--- src/rtl/pbus_arbiter_pkg.sv ---
// Shared widths, state encoding and request payload type for the peripheral-bus arbiter.
package pbus_arbiter_pkg;

  localparam int unsigned XLEN             = 32;
  localparam int unsigned BUS_WIDTH        = 32;
  localparam int unsigned BUS_ACC_CNT      = 3;
  localparam int unsigned ACC_W            = $clog2(BUS_ACC_CNT);
  localparam int unsigned PBUS_ARB_TIMEOUT = 255;

  typedef enum logic [1:0] {
    ARB_IDLE  = 2'd0,
    ARB_BUSY0 = 2'd1,
    ARB_BUSY1 = 2'd2
  } arb_state_e;

  // Request fields forwarded from the granted master to the slave.
  typedef struct packed {
    logic [XLEN-1:0]      addr;
    logic                 w_rb;
    logic [ACC_W-1:0]     acc;
    logic [BUS_WIDTH-1:0] wdata;
  } pbus_req_t;

endpackage

--- src/rtl/pbus_arb_watchdog.sv ---
// Saturating busy-cycle counter; expire flags the last cycle a transaction may stay open.
module pbus_arb_watchdog
  import pbus_arbiter_pkg::*;
#(
  parameter int unsigned TIMEOUT_CYCLES = PBUS_ARB_TIMEOUT
) (
  input  logic clk,
  input  logic rstn,
  input  logic clear,
  input  logic enable,
  output logic expire
);

  localparam int unsigned CNT_W = $clog2(TIMEOUT_CYCLES + 1);
  localparam logic [CNT_W-1:0] CNT_MAX  = {CNT_W{1'b1}};
  localparam logic [CNT_W-1:0] CNT_LAST = CNT_W'(TIMEOUT_CYCLES - 1);

  logic [CNT_W-1:0] count;

  // Count busy cycles, restart on each grant, hold at the top value instead of wrapping.
  always_ff @(posedge clk) begin
    if (!rstn) begin
      count <= '0;
    end else if (clear) begin
      count <= '0;
    end else if (enable && (count != CNT_MAX)) begin
      count <= count + CNT_W'(1);
    end
  end

  assign expire = (count == CNT_LAST);

endmodule

--- src/rtl/pbus_arbiter.sv ---
// Round-robin two-master arbiter for one peripheral-bus slave port with a response watchdog.
module pbus_arbiter
  import pbus_arbiter_pkg::*;
#(
  parameter int unsigned TIMEOUT_CYCLES = PBUS_ARB_TIMEOUT
) (
  input  logic                 clk,
  input  logic                 rstn,
  // master 0 (core load/store)
  input  logic [XLEN-1:0]      m0_addr,
  input  logic                 m0_w_rb,
  input  logic [ACC_W-1:0]     m0_acc,
  input  logic [BUS_WIDTH-1:0] m0_wdata,
  input  logic                 m0_req,
  output logic [BUS_WIDTH-1:0] m0_rdata,
  output logic                 m0_resp,
  output logic                 m0_fault,
  // master 1 (DMA / debug)
  input  logic [XLEN-1:0]      m1_addr,
  input  logic                 m1_w_rb,
  input  logic [ACC_W-1:0]     m1_acc,
  input  logic [BUS_WIDTH-1:0] m1_wdata,
  input  logic                 m1_req,
  output logic [BUS_WIDTH-1:0] m1_rdata,
  output logic                 m1_resp,
  output logic                 m1_fault,
  // slave port
  output logic [XLEN-1:0]      p_addr,
  output logic                 p_w_rb,
  output logic [ACC_W-1:0]     p_acc,
  output logic [BUS_WIDTH-1:0] p_wdata,
  output logic                 p_req,
  input  logic [BUS_WIDTH-1:0] p_rdata,
  input  logic                 p_resp,
  input  logic                 p_fault
);

  arb_state_e state;
  arb_state_e state_nxt;
  logic       last;
  logic       last_nxt;
  logic       grant;
  logic       expire;
  pbus_req_t  m0_bus;
  pbus_req_t  m1_bus;
  pbus_req_t  req_sel;

  assign m0_bus = '{addr: m0_addr, w_rb: m0_w_rb, acc: m0_acc, wdata: m0_wdata};
  assign m1_bus = '{addr: m1_addr, w_rb: m1_w_rb, acc: m1_acc, wdata: m1_wdata};

  // Busy-cycle watchdog, restarted on every grant.
  pbus_arb_watchdog #(
    .TIMEOUT_CYCLES(TIMEOUT_CYCLES)
  ) u_watchdog (
    .clk   (clk),
    .rstn  (rstn),
    .clear (grant),
    .enable(state != ARB_IDLE),
    .expire(expire)
  );

  // State and last-granted register; reset makes m0 win the first tie.
  always_ff @(posedge clk) begin
    if (!rstn) begin
      state <= ARB_IDLE;
      last  <= 1'b1;
    end else begin
      state <= state_nxt;
      last  <= last_nxt;
    end
  end

  // Arbitration and transaction-completion transitions.
  always_comb begin
    state_nxt = state;
    last_nxt  = last;
    grant     = 1'b0;
    case (state)
      ARB_IDLE: begin
        if (m0_req && (!m1_req || last)) begin
          state_nxt = ARB_BUSY0;
          last_nxt  = 1'b0;
          grant     = 1'b1;
        end else if (m1_req) begin
          state_nxt = ARB_BUSY1;
          last_nxt  = 1'b1;
          grant     = 1'b1;
        end
      end
      ARB_BUSY0, ARB_BUSY1: begin
        if (p_resp || expire) begin
          state_nxt = ARB_IDLE;
        end
      end
      default: state_nxt = ARB_IDLE;
    endcase
  end

  // Request mux toward the slave and response routing back to the owner;
  // everything is held at zero while reset is asserted so an abort is silent.
  always_comb begin
    logic                 done;
    logic                 rsp_fault;
    logic [BUS_WIDTH-1:0] rsp_data;

    req_sel   = '0;
    p_req     = 1'b0;
    m0_resp   = 1'b0;
    m0_fault  = 1'b0;
    m0_rdata  = '0;
    m1_resp   = 1'b0;
    m1_fault  = 1'b0;
    m1_rdata  = '0;
    done      = p_resp || expire;
    rsp_fault = p_resp ? p_fault : 1'b1;
    rsp_data  = p_resp ? p_rdata : '0;

    if (rstn) begin
      case (state)
        ARB_BUSY0: begin
          req_sel  = m0_bus;
          p_req    = 1'b1;
          m0_resp  = done;
          m0_fault = done && rsp_fault;
          m0_rdata = done ? rsp_data : '0;
        end
        ARB_BUSY1: begin
          req_sel  = m1_bus;
          p_req    = 1'b1;
          m1_resp  = done;
          m1_fault = done && rsp_fault;
          m1_rdata = done ? rsp_data : '0;
        end
        default: ;
      endcase
    end
  end

  assign p_addr  = req_sel.addr;
  assign p_w_rb  = req_sel.w_rb;
  assign p_acc   = req_sel.acc;
  assign p_wdata = req_sel.wdata;

endmodule

--- config.mk ---
export PLATFORM = ihp-sg13g2
export DESIGN_NAME = pbus_arbiter
export DESIGN_NICKNAME = d
export VERILOG_FILES = /design/src/rtl/pbus_arbiter_pkg.sv /design/src/rtl/pbus_arb_watchdog.sv /design/src/rtl/pbus_arbiter.sv
export SDC_FILE = /design/constraint.sdc
export NUM_CORES = 1
export LEC_CHECK = 0
export BUFFER_PORTS_ARGS = -buffer_cell sg13g2_buf_4
export CAP_MARGIN = 15
export CORE_MARGIN = 20
export CORE_UTILIZATION = 35
export CTS_CLUSTER_DIAMETER = 200
export DETAILED_ROUTE_END_ITERATION = 16
export PLACE_DENSITY = 0.88
export SETUP_SLACK_MARGIN = 0.5
export SLEW_MARGIN = 0
export SYNTH_ARGS = -nofsm -noshare
export SYNTH_HDL_FRONTEND = slang
export SYNTH_SLANG_ARGS = --single-unit
export TNS_END_PERCENT = 1
--- constraint.sdc ---
create_clock -name clk -period 1.6 [get_ports clk]
set_input_delay 0.08 -clock clk [delete_from_list [all_inputs] [get_ports clk]]
set_output_delay 0.08 -clock clk [all_outputs]
set_load 0.05 [all_outputs]
==> flow_summary_export.csv, run 1 <==
group,metric,value,unit
die,die_height,135,um
synth,share_of_the_yosys_chip_area_belonging_to_registers,17.0,%
clocking,cts_made_buffers,3,
outcome,stop_stage,"4_1_cts",
outcome,outcome,"aborted with a tool error",
synth,synth-main-ff-cell,"sg13g2_dfrbpq_1",
clocking,cts.htree.levels,1,
clocking,cts_resized,129,
clocking,holdBufCountCts,0,
clocking,cts.sink_count,11,
clocking,postCtsSetupBuffers,23,
placement,placement.cell_area,0.00779,mm^2
synth,synthesis.instances,335,
die,die_w,135,um
outcome,firstError,"[ERROR DPL-0038] Utilization greater than 100%, impossible to legalize",
placement,count_of_input_and_output_buffers,307,
placement,gp_congestion,0.716,
synth,synth-seq-cells,11,
synth,yosysWarnings,1,
die,initial_util,36.8,%
die,design.portCount,308,
placement,hpwlAfterDp,19700,um
synth,post_synth.cell_area_avg,9.48,um^2
synth,synth.cell_area,0.00318,mm^2
placement,placed_cells,671,
die,core_rows,24,
synth,netlist-cell-type-count,26,
clocking,cts_buffer_depth,2,
clocking,ctsRootBufferMaster,"sg13g2_buf_4",
## cells by family after synthesis
kind of cell / after synthesis / share of synthesized area (%)
other: 1 / 0.229
DFF: 11 / 17.0
and+or+nand+nor: 143 / 35.4
xor gates and xnor gates: 1 / 0.457
buffers and inverters: 100 / 20.4
AOI/OAI and AO/OA: 79 / 26.5
## cells in the mapped netlist, types with 2 or more instances
library cell | number | area, um^2
sg13g2_or2_1 | 2 | 18.1
sg13g2_nor2_2 | 2 | 21.8
sg13g2_and2_1 | 4 | 36.3
sg13g2_o21ai_1 | 6 | 54.4
sg13g2_nand2b_1 | 4 | 36.3
sg13g2_nor2_1 | 74 | 537
sg13g2_nand3_1 | 4 | 36.3
sg13g2_nand2_1 | 36 | 261
sg13g2_buf_8 | 2 | 47.2
sg13g2_buf_1 | 19 | 138
sg13g2_buf_4 | 2 | 29.0
sg13g2_buf_2 | 4 | 36.3
sg13g2_nand4_1 | 3 | 32.7
sg13g2_inv_1 | 73 | 397
sg13g2_nor3_1 | 7 | 63.5
sg13g2_dfrbpq_1 | 11 | 539
sg13g2_and3_1 | 2 | 25.4
sg13g2_a21oi_1 | 5 | 45.4
sg13g2_nor2b_1 | 2 | 18.1
sg13g2_a22oi_1 | 67 | 727
## per-stage QoR
stage          hold WS (ns)  worst slack [ns]
2_1_floorplan         0.145             0.493
3_5_place_dp          0.259             0.259
3_3_place_gp          0.243             0.409
==> run 2, diff against run 1 <==
--- a/config.mk
+++ b/config.mk
@@ -8,11 +8,9 @@
 export BUFFER_PORTS_ARGS = -buffer_cell sg13g2_buf_4
 export CAP_MARGIN = 15
 export CORE_MARGIN = 20
-export CORE_UTILIZATION = 35
-export CTS_CLUSTER_DIAMETER = 200
+export CORE_UTILIZATION = 26
 export DETAILED_ROUTE_END_ITERATION = 16
-export PLACE_DENSITY = 0.88
-export SETUP_SLACK_MARGIN = 0.5
+export PLACE_DENSITY_LB_ADDON = 0.15
 export SLEW_MARGIN = 0
 export SYNTH_ARGS = -nofsm -noshare
 export SYNTH_HDL_FRONTEND = slang
==> run 2 against run 1 <==
The flow now finishes without violations. Synthesized cell count did not move. Synthesized area did not move.
==> flow_summary_export.csv, run 2 <==
group,metric,value,unit
synth,synth.cell_area,0.00318,mm^2
sta,worst_slew_pin_slew,0.328,ns
placement,minimum_setup_slack_after_placement,0.292,ns
detailed_routing,routedWlPerCell,28.8,um
final_layout,areaGrowthSynthToFinish,145,%
detailed_routing,route.antenna.remaining_nets,0,
sta,setup_total_negative_slack,0,ns
sta,clock-skew-final,0.00424,ns
die,initial_util,27.3,%
global_routing,globalRouteTotalUtil,11.2,%
clocking,cts_buffer_depth,2,
synth,synth-main-ff-cell,"sg13g2_dfrbpq_1",
final_layout,biggestRegsByFlops,"u_watchdog.count (8), state (2), last (1)",
power,power.density_cell_area,170,mW/mm^2
synth,netlist-cell-type-count,26,
final_layout,mostFrequentLayoutCells,"sg13g2_buf_4, sg13g2_nor2_1, sg13g2_inv_1",
sta,hold_viol_final,0,
die,core_rows,28,
placement,count_of_input_and_output_buffers,307,
clocking,worstSkewPairLatency,0.17,ns
clocking,cts_resized,0,
detailed_routing,drc_violation_total_after_the_first_tritonroute_iteration,187,
global_routing,vias_in_the_first_global_route,3308,
sta,setup_violations,0,
setup_path,worst_setup_path_start_kind,"register",
clocking,tritoncts,"done",
synth,share_of_the_yosys_chip_area_belonging_to_registers,17.0,%
clocking,ctsRootBufferMaster,"sg13g2_buf_4",
final_layout,largest_register_ff_count,8,
sta,final_critical_path_setup_slack,0.152,ns
placement,hpwlAfterDp,17900,um
sta,fanout_violations,0,
final_layout,registers.top_by_ff_count,"u_watchdog.count",
sta,relSlewSlack,86.9,%
synth,post_synth.cell_area_avg,9.48,um^2
final_layout,layout_commonest_cell,"sg13g2_buf_4",
detailed_routing,drt-pass1-iter-count,4,
detailed_routing,count_of_vias_placed_by_the_detailed_router,3290,
detailed_routing,wl_metal2,9730,um
setup_path,worstSetupEndpointType,"output pin",
clocking,cts_made_buffers,3,
run,maxCapViolCount,0,
clocking,postCtsSetupBuffers,0,
outcome,outcome,"finished clean",
synth,synthesis.instances,335,
synth,synth.top_cells.by_area,"sg13g2_a22oi_1, sg13g2_dfrbpq_1, sg13g2_nor2_1",
detailed_routing,route.final.wire_length,19200,um
die,die_w,151,um
die,tap-cell-count,0,
detailed_routing,drt-vias-per-instance,4.94,
detailed_routing,metal3_length,8640,um
clocking,cts.sink_count,11,
setup_path,path_class,"register to output pin",
setup_path,critPathArrivalTime,1.37,ns
sta,achievable-frequency,0.691,GHz
power,power.ir.vdd_worst,6.24,mV
synth,post-synth-top-count-cell,"sg13g2_nor2_1",
final_layout,num_antenna_cells,0,
die,die_height,151,um
clocking,cts.clk_slew.worst_paths,0.05,ns
global_routing,wire_length_of_the_first_global_routing_pass,26800,um
detailed_routing,drc,0,
sta,report.final.slew_viol_count,0,
sta,rsz0062_at_grt,"false",
final_layout,final_layout_size_suffix_gt1_share,47.3,%
die,design.portCount,308,
setup_path,cp_max_fo,8,
global_routing,grt_overflow,0,
final_layout,nets,839,
global_routing,number_of_antenna_violations_at_the_first_check_in_global_routing,0,
synth,synth_area_leader_cell,"sg13g2_a22oi_1",
die,die_area,0.0227,mm^2
detailed_routing,metal4WireLength,792,um
sta,clock_period_minus_final_worst_setup_slack,1.45,ns
synth,synth-seq-cells,11,
die,core,0.0116,mm^2
global_routing,grt_start_max_net_pins,9,
clocking,cts.htree.levels,1,
power,cellLeakagePower,323,nW
clocking,holdBufCountCts,0,
synth,synth.cells.most_frequent,"sg13g2_nor2_1, sg13g2_inv_1, sg13g2_a22oi_1",
synth,post-synth-top-area-fraction,22.9,%
placement,gp_congestion,0.663,
setup_path,critPathRequiredTime,1.52,ns
worst_hold_path,holdCritPathClass,"primary input to register",
synth,yosysWarnings,1,
sta,final_min_period_over_clock_period,90.5,%
run 2: cell counts after synthesis:
No cell type changed its count.
run 2: cells by family (layout without fill, tap and decap cells):
kind of cell | after synthesis | in the layout | synth area share [%]
buffers and inverters | 100 | 421 | 20.4
xor gates and xnor gates | 1 | 1 | 0.457
DFF | 11 | 11 | 17.0
other | 1 | 11 | 0.229
and+or+nand+nor | 143 | 143 | 35.4
AOI/OAI and AO/OA | 79 | 79 | 26.5
run 2: routing by layer:
metal	vias to the layer above	global-route usage, %	part of all wire (%)
Metal3	78	17.7	45
Metal5	-	0	0
Metal1	1741	-	-
Metal2	1471	28.0	51
Metal4	0	0.310	4.1
run 2: cell type report:
class                   count  area (um^2)
inverters                  73          397
flip-flops and latches     11          539
repair buffers            344         4730
clock inverters             1         5.44
multi-input cells         223         1980
tie cells                  11         79.8
fillers                   619         3860
clock buffers               3         43.5
run 2: stage by stage:
| stage | instances | cell area, um^2 | util (%) | hold WS, ns | power, mW |
|---|---|---|---|---|---|
| after floorplan | 345 | 3250 | - | 0.145 | 0.760 |
| after global placement | 662 | 7730 | 66.4 | 0.255 | 1.18 |
| after detailed placement | 662 | 7730 | 66.4 | 0.260 | 1.19 |
| after CTS | 666 | 7780 | 66.8 | 0.0748 | 1.33 |
| after global routing | 666 | 7780 | 66.9 | 0.0880 | 1.38 |
| final | 666 | 7780 | 66.9 | 0.0772 | 1.32 |
run 2: critical path, stage by stage, from the launching register on:
cell             delay, ns
sg13g2_dfrbpq_1       0.21
sg13g2_nand2b_1       0.15
sg13g2_nor2_2         0.17
sg13g2_buf_2          0.17
sg13g2_buf_1          0.18
sg13g2_a22oi_1        0.13
sg13g2_inv_1          0.05
sg13g2_buf_4          0.13
run 2: final timing paths:
check                      start                  end  slack (ns)  depth (start not counted)
min                         rstn                 last        0.08                          2
min reg2reg  u_watchdog.count[7]  u_watchdog.count[7]        0.31                          2
max reg2reg  u_watchdog.count[3]  u_watchdog.count[5]        0.61                          4
max                     state[1]           p_wdata[0]        0.15                          7
run 2: where the power goes:
group,switching [mW],internal [mW]
logic,0.420,0.379
clock network,0.0615,0.0709
registers,0.00538,0.382
Power figures use the tool's default switching activity.
==> run 3, diff against run 2 <==
--- a/config.mk
+++ b/config.mk
@@ -7,8 +7,10 @@
 export LEC_CHECK = 0
 export BUFFER_PORTS_ARGS = -buffer_cell sg13g2_buf_4
 export CAP_MARGIN = 15
+export CELL_PAD_IN_SITES_DETAIL_PLACEMENT = 1
+export CELL_PAD_IN_SITES_GLOBAL_PLACEMENT = 2
 export CORE_MARGIN = 20
-export CORE_UTILIZATION = 26
+export CORE_UTILIZATION = 14
 export DETAILED_ROUTE_END_ITERATION = 16
 export PLACE_DENSITY_LB_ADDON = 0.15
 export SLEW_MARGIN = 0
==> constraint.sdc (replaced) <==
create_clock -name clk -period 1.7 [get_ports clk]
set_input_delay 0.085 -clock clk [delete_from_list [all_inputs] [get_ports clk]]
set_output_delay 0.085 -clock clk [all_outputs]
set_load 0.05 [all_outputs]
==> run 3 against run 2 <==
Combinational power decreased by 5.8%. Die area is 60% higher. Non-clock buffer count shrank 2. First-iteration DRC count fell by 41%. Clock skew shrank 0.0039 ns. Global-route usage fell by 3.7 points. Sequential share of layout area about the same.
==> flow_summary_export.csv, run 3 (synthesized netlist as in run 2, its figures left out) <==
group,metric,value,unit
setup_path,cp_max_fo,8,
detailed_routing,drt-vias-per-instance,4.76,
final_layout,mostFrequentLayoutCells,"sg13g2_buf_4, sg13g2_nor2_1, sg13g2_inv_1",
setup_path,critPathArrivalTime,1.32,ns
sta,setup_violations,0,
global_routing,vias_in_the_first_global_route,3483,
die,initial_util,14.3,%
clocking,cts_resized,0,
clocking,ctsRootBufferMaster,"sg13g2_buf_8",
sta,clock_period_minus_final_worst_setup_slack,1.41,ns
final_layout,num_antenna_cells,0,
clocking,cts.htree.levels,1,
worst_hold_path,worstHoldPathCells,2,
clocking,cts.clk_slew.worst_paths,0.03,ns
placement,placed_cells,660,
clocking,cts_buffer_depth,2,
detailed_routing,route.final.wire_length,20900,um
global_routing,grt_overflow,0,
final_layout,layoutNonFillerInstCount,664,
die,die_w,191,um
sta,setup_total_negative_slack,0,ns
placement,hpwlAfterDp,19500,um
setup_path,worst_setup_path_start_kind,"register",
final_layout,largest_register_ff_count,8,
sta,report.final.slew_viol_count,0,
global_routing,globalRouteTotalUtil,7.45,%
setup_path,worst_reg2reg_path_length_in_cells,4,
detailed_routing,routedWlPerCell,31.4,um
clocking,tritoncts,"done",
setup_path,critPathRequiredTime,1.62,ns
detailed_routing,drt-pass1-iter-count,4,
setup_path,worstSetupEndpointType,"output pin",
power,fin_total_pwr,1.32,mW
placement,gp_congestion,0.634,
global_routing,number_of_antenna_violations_at_the_first_check_in_global_routing,0,
die,core_rows,39,
run,maxCapViolCount,0,
sta,clock-skew-final,0.000365,ns
clocking,postCtsSetupBuffers,0,
die,tap-cell-count,0,
placement,count_of_input_and_output_buffers,307,
power,power.ir.vdd_worst,7.27,mV
sta,worst_slew_pin_slew,0.356,ns
die,design.portCount,308,
detailed_routing,count_of_vias_placed_by_the_detailed_router,3160,
die,die_area,0.0363,mm^2
global_routing,grt_start_max_net_pins,9,
global_routing,wire_length_of_the_first_global_routing_pass,29300,um
final_layout,layout_commonest_cell,"sg13g2_buf_4",
detailed_routing,drc_violation_total_after_the_first_tritonroute_iteration,110,
sta,final_critical_path_setup_slack,0.292,ns
placement,minimum_setup_slack_after_placement,0.405,ns
detailed_routing,drc,0,
clocking,cts.sink_count,11,
setup_path,path_class,"register to output pin",
worst_hold_path,holdCritPathClass,"primary input to register",
clocking,holdBufCountCts,0,
sta,rsz0062_at_grt,"false",
outcome,outcome,"finished clean",
final_layout,final_layout_size_suffix_gt1_share,47.0,%
final_layout,finished_layout_cell_area,0.00779,mm^2
power,power.density_cell_area,169,mW/mm^2
final_layout,biggestRegsByFlops,"u_watchdog.count (8), state (2), last (1)",
die,die_height,191,um
detailed_routing,route.antenna.remaining_nets,0,
clocking,worstSkewPairLatency,0.12,ns
final_layout,registers.top_by_ff_count,"u_watchdog.count",
sta,relSlewSlack,85.8,%
sta,hold_viol_final,0,
power,cellLeakagePower,903,nW
die,core,0.0221,mm^2
sta,fanout_violations,0,
placement,placement.cell_area,0.00771,mm^2
final_layout,areaGrowthSynthToFinish,145,%
clocking,cts_made_buffers,3,
sta,achievable-frequency,0.710,GHz
sta,final_min_period_over_clock_period,82.9,%
final_layout,nets,837,
[run 3: worst paths after layout]
check,slack [ns],from,to
worst max-delay path,0.29,state[0],p_addr[27]
worst min-delay path,0.13,rstn,last
worst max register to register,0.70,u_watchdog.count[3],u_watchdog.count[5]
worst min register to register,0.30,u_watchdog.count[7],u_watchdog.count[7]
[run 3: layout make-up]
class,count,area (um^2)
clock buffers,3,70.8
clock inverters,1,5.44
fillers,1721,14400
inverters,73,397
multi-input cells,223,1980
flip-flops and latches,11,539
tie cells,11,79.8
repair buffers,342,4710
[run 3: metrics by stage]
step / hold WS (ns) / util [%]
floorplan: 0.150 / -
global placement: 0.273 / 34.8
detailed placement: 0.272 / 34.8
CTS: 0.138 / 35.2
global route: 0.157 / 35.2
finish: 0.134 / 35.2
[run 3: worst max-delay path, stage by stage (launching register included)]
cell and delay [ns]:
sg13g2_dfrbpq_1 0.20, sg13g2_nand2b_1 0.15, sg13g2_nor2_2 0.15, sg13g2_buf_1 0.20, sg13g2_buf_1 0.21, sg13g2_a22oi_1 0.11
sg13g2_inv_1 0.05, sg13g2_buf_4 0.13
[run 3: metal layers]
| metal | track usage [%] | up-vias | wire [um] |
|---|---|---|---|
| Metal5 | 0 | - | 0 |
| Metal4 | 0 | 0 | 75 |
| Metal3 | 12.6 | 11 | 10000 |
| Metal2 | 17.8 | 1410 | 10800 |
| Metal1 | - | 1739 | - |
[run 3: power breakdown]
group          internal (mW)  switching [mW]
clock                  0.132          0.0646
combinational          0.355           0.399
sequential             0.361         0.00512
total                  0.848           0.468
==> run 4, diff against run 3 <==
--- a/config.mk
+++ b/config.mk
@@ -10,7 +10,7 @@
 export CELL_PAD_IN_SITES_DETAIL_PLACEMENT = 1
 export CELL_PAD_IN_SITES_GLOBAL_PLACEMENT = 2
 export CORE_MARGIN = 20
-export CORE_UTILIZATION = 14
+export CORE_UTILIZATION = 13
 export DETAILED_ROUTE_END_ITERATION = 16
 export PLACE_DENSITY_LB_ADDON = 0.15
 export SLEW_MARGIN = 0
==> constraint.sdc (replaced) <==
create_clock -name clk -period 1.3 [get_ports clk]
set_input_delay 0.065 -clock clk [delete_from_list [all_inputs] [get_ports clk]]
set_output_delay 0.065 -clock clk [all_outputs]
set_load 0.05 [all_outputs]
==> run 4 against run 3 <==
Register-to-register slack worse by 0.40 ns. Die area up 6.1%. Hold slack worse by 0.013 ns. Largest cell class unchanged. Largest power group unchanged.
==> flow_summary_export.csv, run 4 (synthesized netlist as in run 2, its figures left out) <==
group,metric,value,unit
sta,setup_violations,0,
die,tap-cell-count,0,
final_layout,fill_count,1832,
setup_path,worst_reg2reg_path_length_in_cells,4,
setup_path,path_class,"register to output pin",
sta,relSlewSlack,86.1,%
sta,hold_viol_final,0,
sta,final_min_period_over_clock_period,93.5,%
final_layout,nets,845,
setup_path,reg_to_reg_startpoint,"state[0]",
setup_path,regToRegEndpoint,"u_watchdog.count[6]",
setup_path,reg2reg_slack,0.30,ns
sta,fanout_violations,0,
setup_path,worstSetupStartpoint,"state[1]",
setup_path,worst_setup_path_start_kind,"register",
power,power.clock.fraction,14.8,%
detailed_routing,drt-pass1-iter-count,4,
detailed_routing,count_of_vias_placed_by_the_detailed_router,3240,
detailed_routing,routedWlPerCell,31.7,um
final_layout,registers.top_by_ff_count,"u_watchdog.count",
placement,placement.cell_area,0.00776,mm^2
global_routing,number_of_antenna_violations_at_the_first_check_in_global_routing,0,
die,initial_util,13.5,%
clocking,holdBufCountCts,0,
global_routing,vias_in_the_first_global_route,3573,
power,power.density_cell_area,221,mW/mm^2
final_layout,areaGrowthSynthToFinish,149,%
setup_path,endpoint,"m0_rdata[10]",
power,power.internal,1.12,mW
global_routing,grt_overflow,0,
clocking,ctsRootBufferMaster,"sg13g2_buf_8",
final_layout,layout_commonest_cell,"sg13g2_buf_4",
clocking,worstSkewPairLatency,0.13,ns
clocking,cts_buffer_depth,2,
clocking,tritoncts,"done",
detailed_routing,route.antenna.remaining_nets,0,
detailed_routing,drt-vias-per-instance,4.82,
detailed_routing,drc_violation_total_after_the_first_tritonroute_iteration,89,
global_routing,wire_length_of_the_first_global_routing_pass,30100,um
power,power.share.sequential,27.5,%
placement,gp_congestion,0.627,
sta,clock_period_minus_final_worst_setup_slack,1.22,ns
sta,report.final.slew_viol_count,0,
sta,worst_slew_pin_slew,0.348,ns
setup_path,worstSetupEndpointType,"output pin",
clocking,cts.htree.levels,1,
final_layout,final_layout_size_suffix_gt1_share,50.0,%
global_routing,globalRouteTotalUtil,7.09,%
power,cellLeakagePower,992,nW
clocking,cts_made_buffers,3,
clocking,cts.sink_count,11,
placement,hpwlAfterDp,19900,um
die,die_w,196,um
sta,rsz0062_at_grt,"true",
detailed_routing,route.final.wire_length,21300,um
worst_hold_path,holdCritPathClass,"primary input to register",
die,core,0.0236,mm^2
setup_path,critPathRequiredTime,1.24,ns
outcome,outcome,"finished clean",
final_layout,finished_layout_cell_area,0.00791,mm^2
sta,achievable-frequency,0.822,GHz
die,core_rows,40,
sta,clock-skew-final,0.00103,ns
power,total_switching_power,621,uW
run,maxCapViolCount,0,
final_layout,num_antenna_cells,0,
die,design.portCount,308,
power,power.ir.vdd_worst,9.91,mV
setup_path,cp_max_fo,8,
global_routing,grt_start_max_net_pins,9,
die,die_height,196,um
power,switching_share_of_total_power,35.6,%
die,die_area,0.0385,mm^2
final_layout,mostFrequentLayoutCells,"sg13g2_buf_4, sg13g2_nor2_1, sg13g2_inv_1",
final_layout,largest_register_ff_count,8,
final_layout,biggestRegsByFlops,"u_watchdog.count (8), state (2), last (1)",
power,p_comb_share,57.7,%
sta,finalHoldWorstSlack,0.120,ns
placement,count_of_input_and_output_buffers,307,
clocking,cts.clk_slew.worst_paths,0.03,ns
setup_path,critPathArrivalTime,1.15,ns
detailed_routing,drc,0,
[run 4: changes by cell type in the layout (fill, tap and decap cells not counted)]
cell / delta
sg13g2_nand2b_2: +2
sg13g2_buf_4: +3
sg13g2_or2_1: -1
sg13g2_nand2b_1: -2
sg13g2_buf_1: -13
sg13g2_buf_2: +18
sg13g2_or2_2: +1
[run 4: final cells by class]
type | instances | area [um^2] | area share, %
flip-flops and latches | 11 | 539 | 6.81
multi-input cells | 223 | 2000 | 25.2
repair buffers | 350 | 4820 | 61.0
tie cells | 11 | 79.8 | 1.01
inverters | 73 | 397 | 5.02
clock buffers | 3 | 70.8 | 0.894
clock inverters | 1 | 5.44 | 0.0688
[run 4: metrics by stage]
step / cells / power, mW / worst slack, ns / setup TNS, ns / utilization [%]
floorplan: 345 / 0.935 / 0.208 / 0 / -
global placement: 667 / 1.47 / 0.164 / 0 / 32.9
detailed placement: 667 / 1.49 / 0.0975 / 0 / 32.9
CTS: 671 / 1.75 / -0.000768 / -0.000768 / 33.3
global route: 672 / 1.83 / -0.0150 / -0.147 / 33.5
finish: 672 / 1.75 / 0.0841 / 0 / 33.5
[run 4: worst min path at each step]
stage,start,to,slack [ns],cells after the start
floorplan,rstn,last,0.13,1
global placement,rstn,last,0.25,2
detailed placement,rstn,last,0.26,2
CTS,rstn,last,0.12,2
global route,rstn,last,0.13,2
finish,rstn,last,0.12,2
[run 4: worst max-delay path, cell delays in order, from the launching register on]
cell and delay [ns]:
sg13g2_dfrbpq_1 0.20, sg13g2_nand2b_2 0.15, sg13g2_or2_1 0.22, sg13g2_buf_1 0.20, sg13g2_nor2_1 0.10, sg13g2_buf_4 0.15
[run 4: what timing repair did]
item,4_1_cts,5_1_grt
setup endpoints to repair,28,81
setup buffers,0,1
resized for setup,7,16
pin swaps,0,1
hold endpoints to repair,0,0
[run 4: layer usage]
layer / wire (um) / share of wire, % / global-route usage (%)
Metal5: 0 / 0 / 0
Metal4: 149 / 0.70 / 0
Metal3: 10100 / 48 / 11.9
Metal2: 11000 / 52 / 17.0
[run 4: power by group through the flow]
stage / Sequential, mW / Combinational [mW] / Clock [mW]
2_1_floorplan: 0.481 / 0.454 / 0
3_3_place_gp: 0.483 / 0.992 / 0
3_5_place_dp: 0.483 / 1.00 / 0
4_1_cts: 0.479 / 1.01 / 0.267
5_1_grt: 0.481 / 1.07 / 0.282
6_report: 0.480 / 1.01 / 0.259
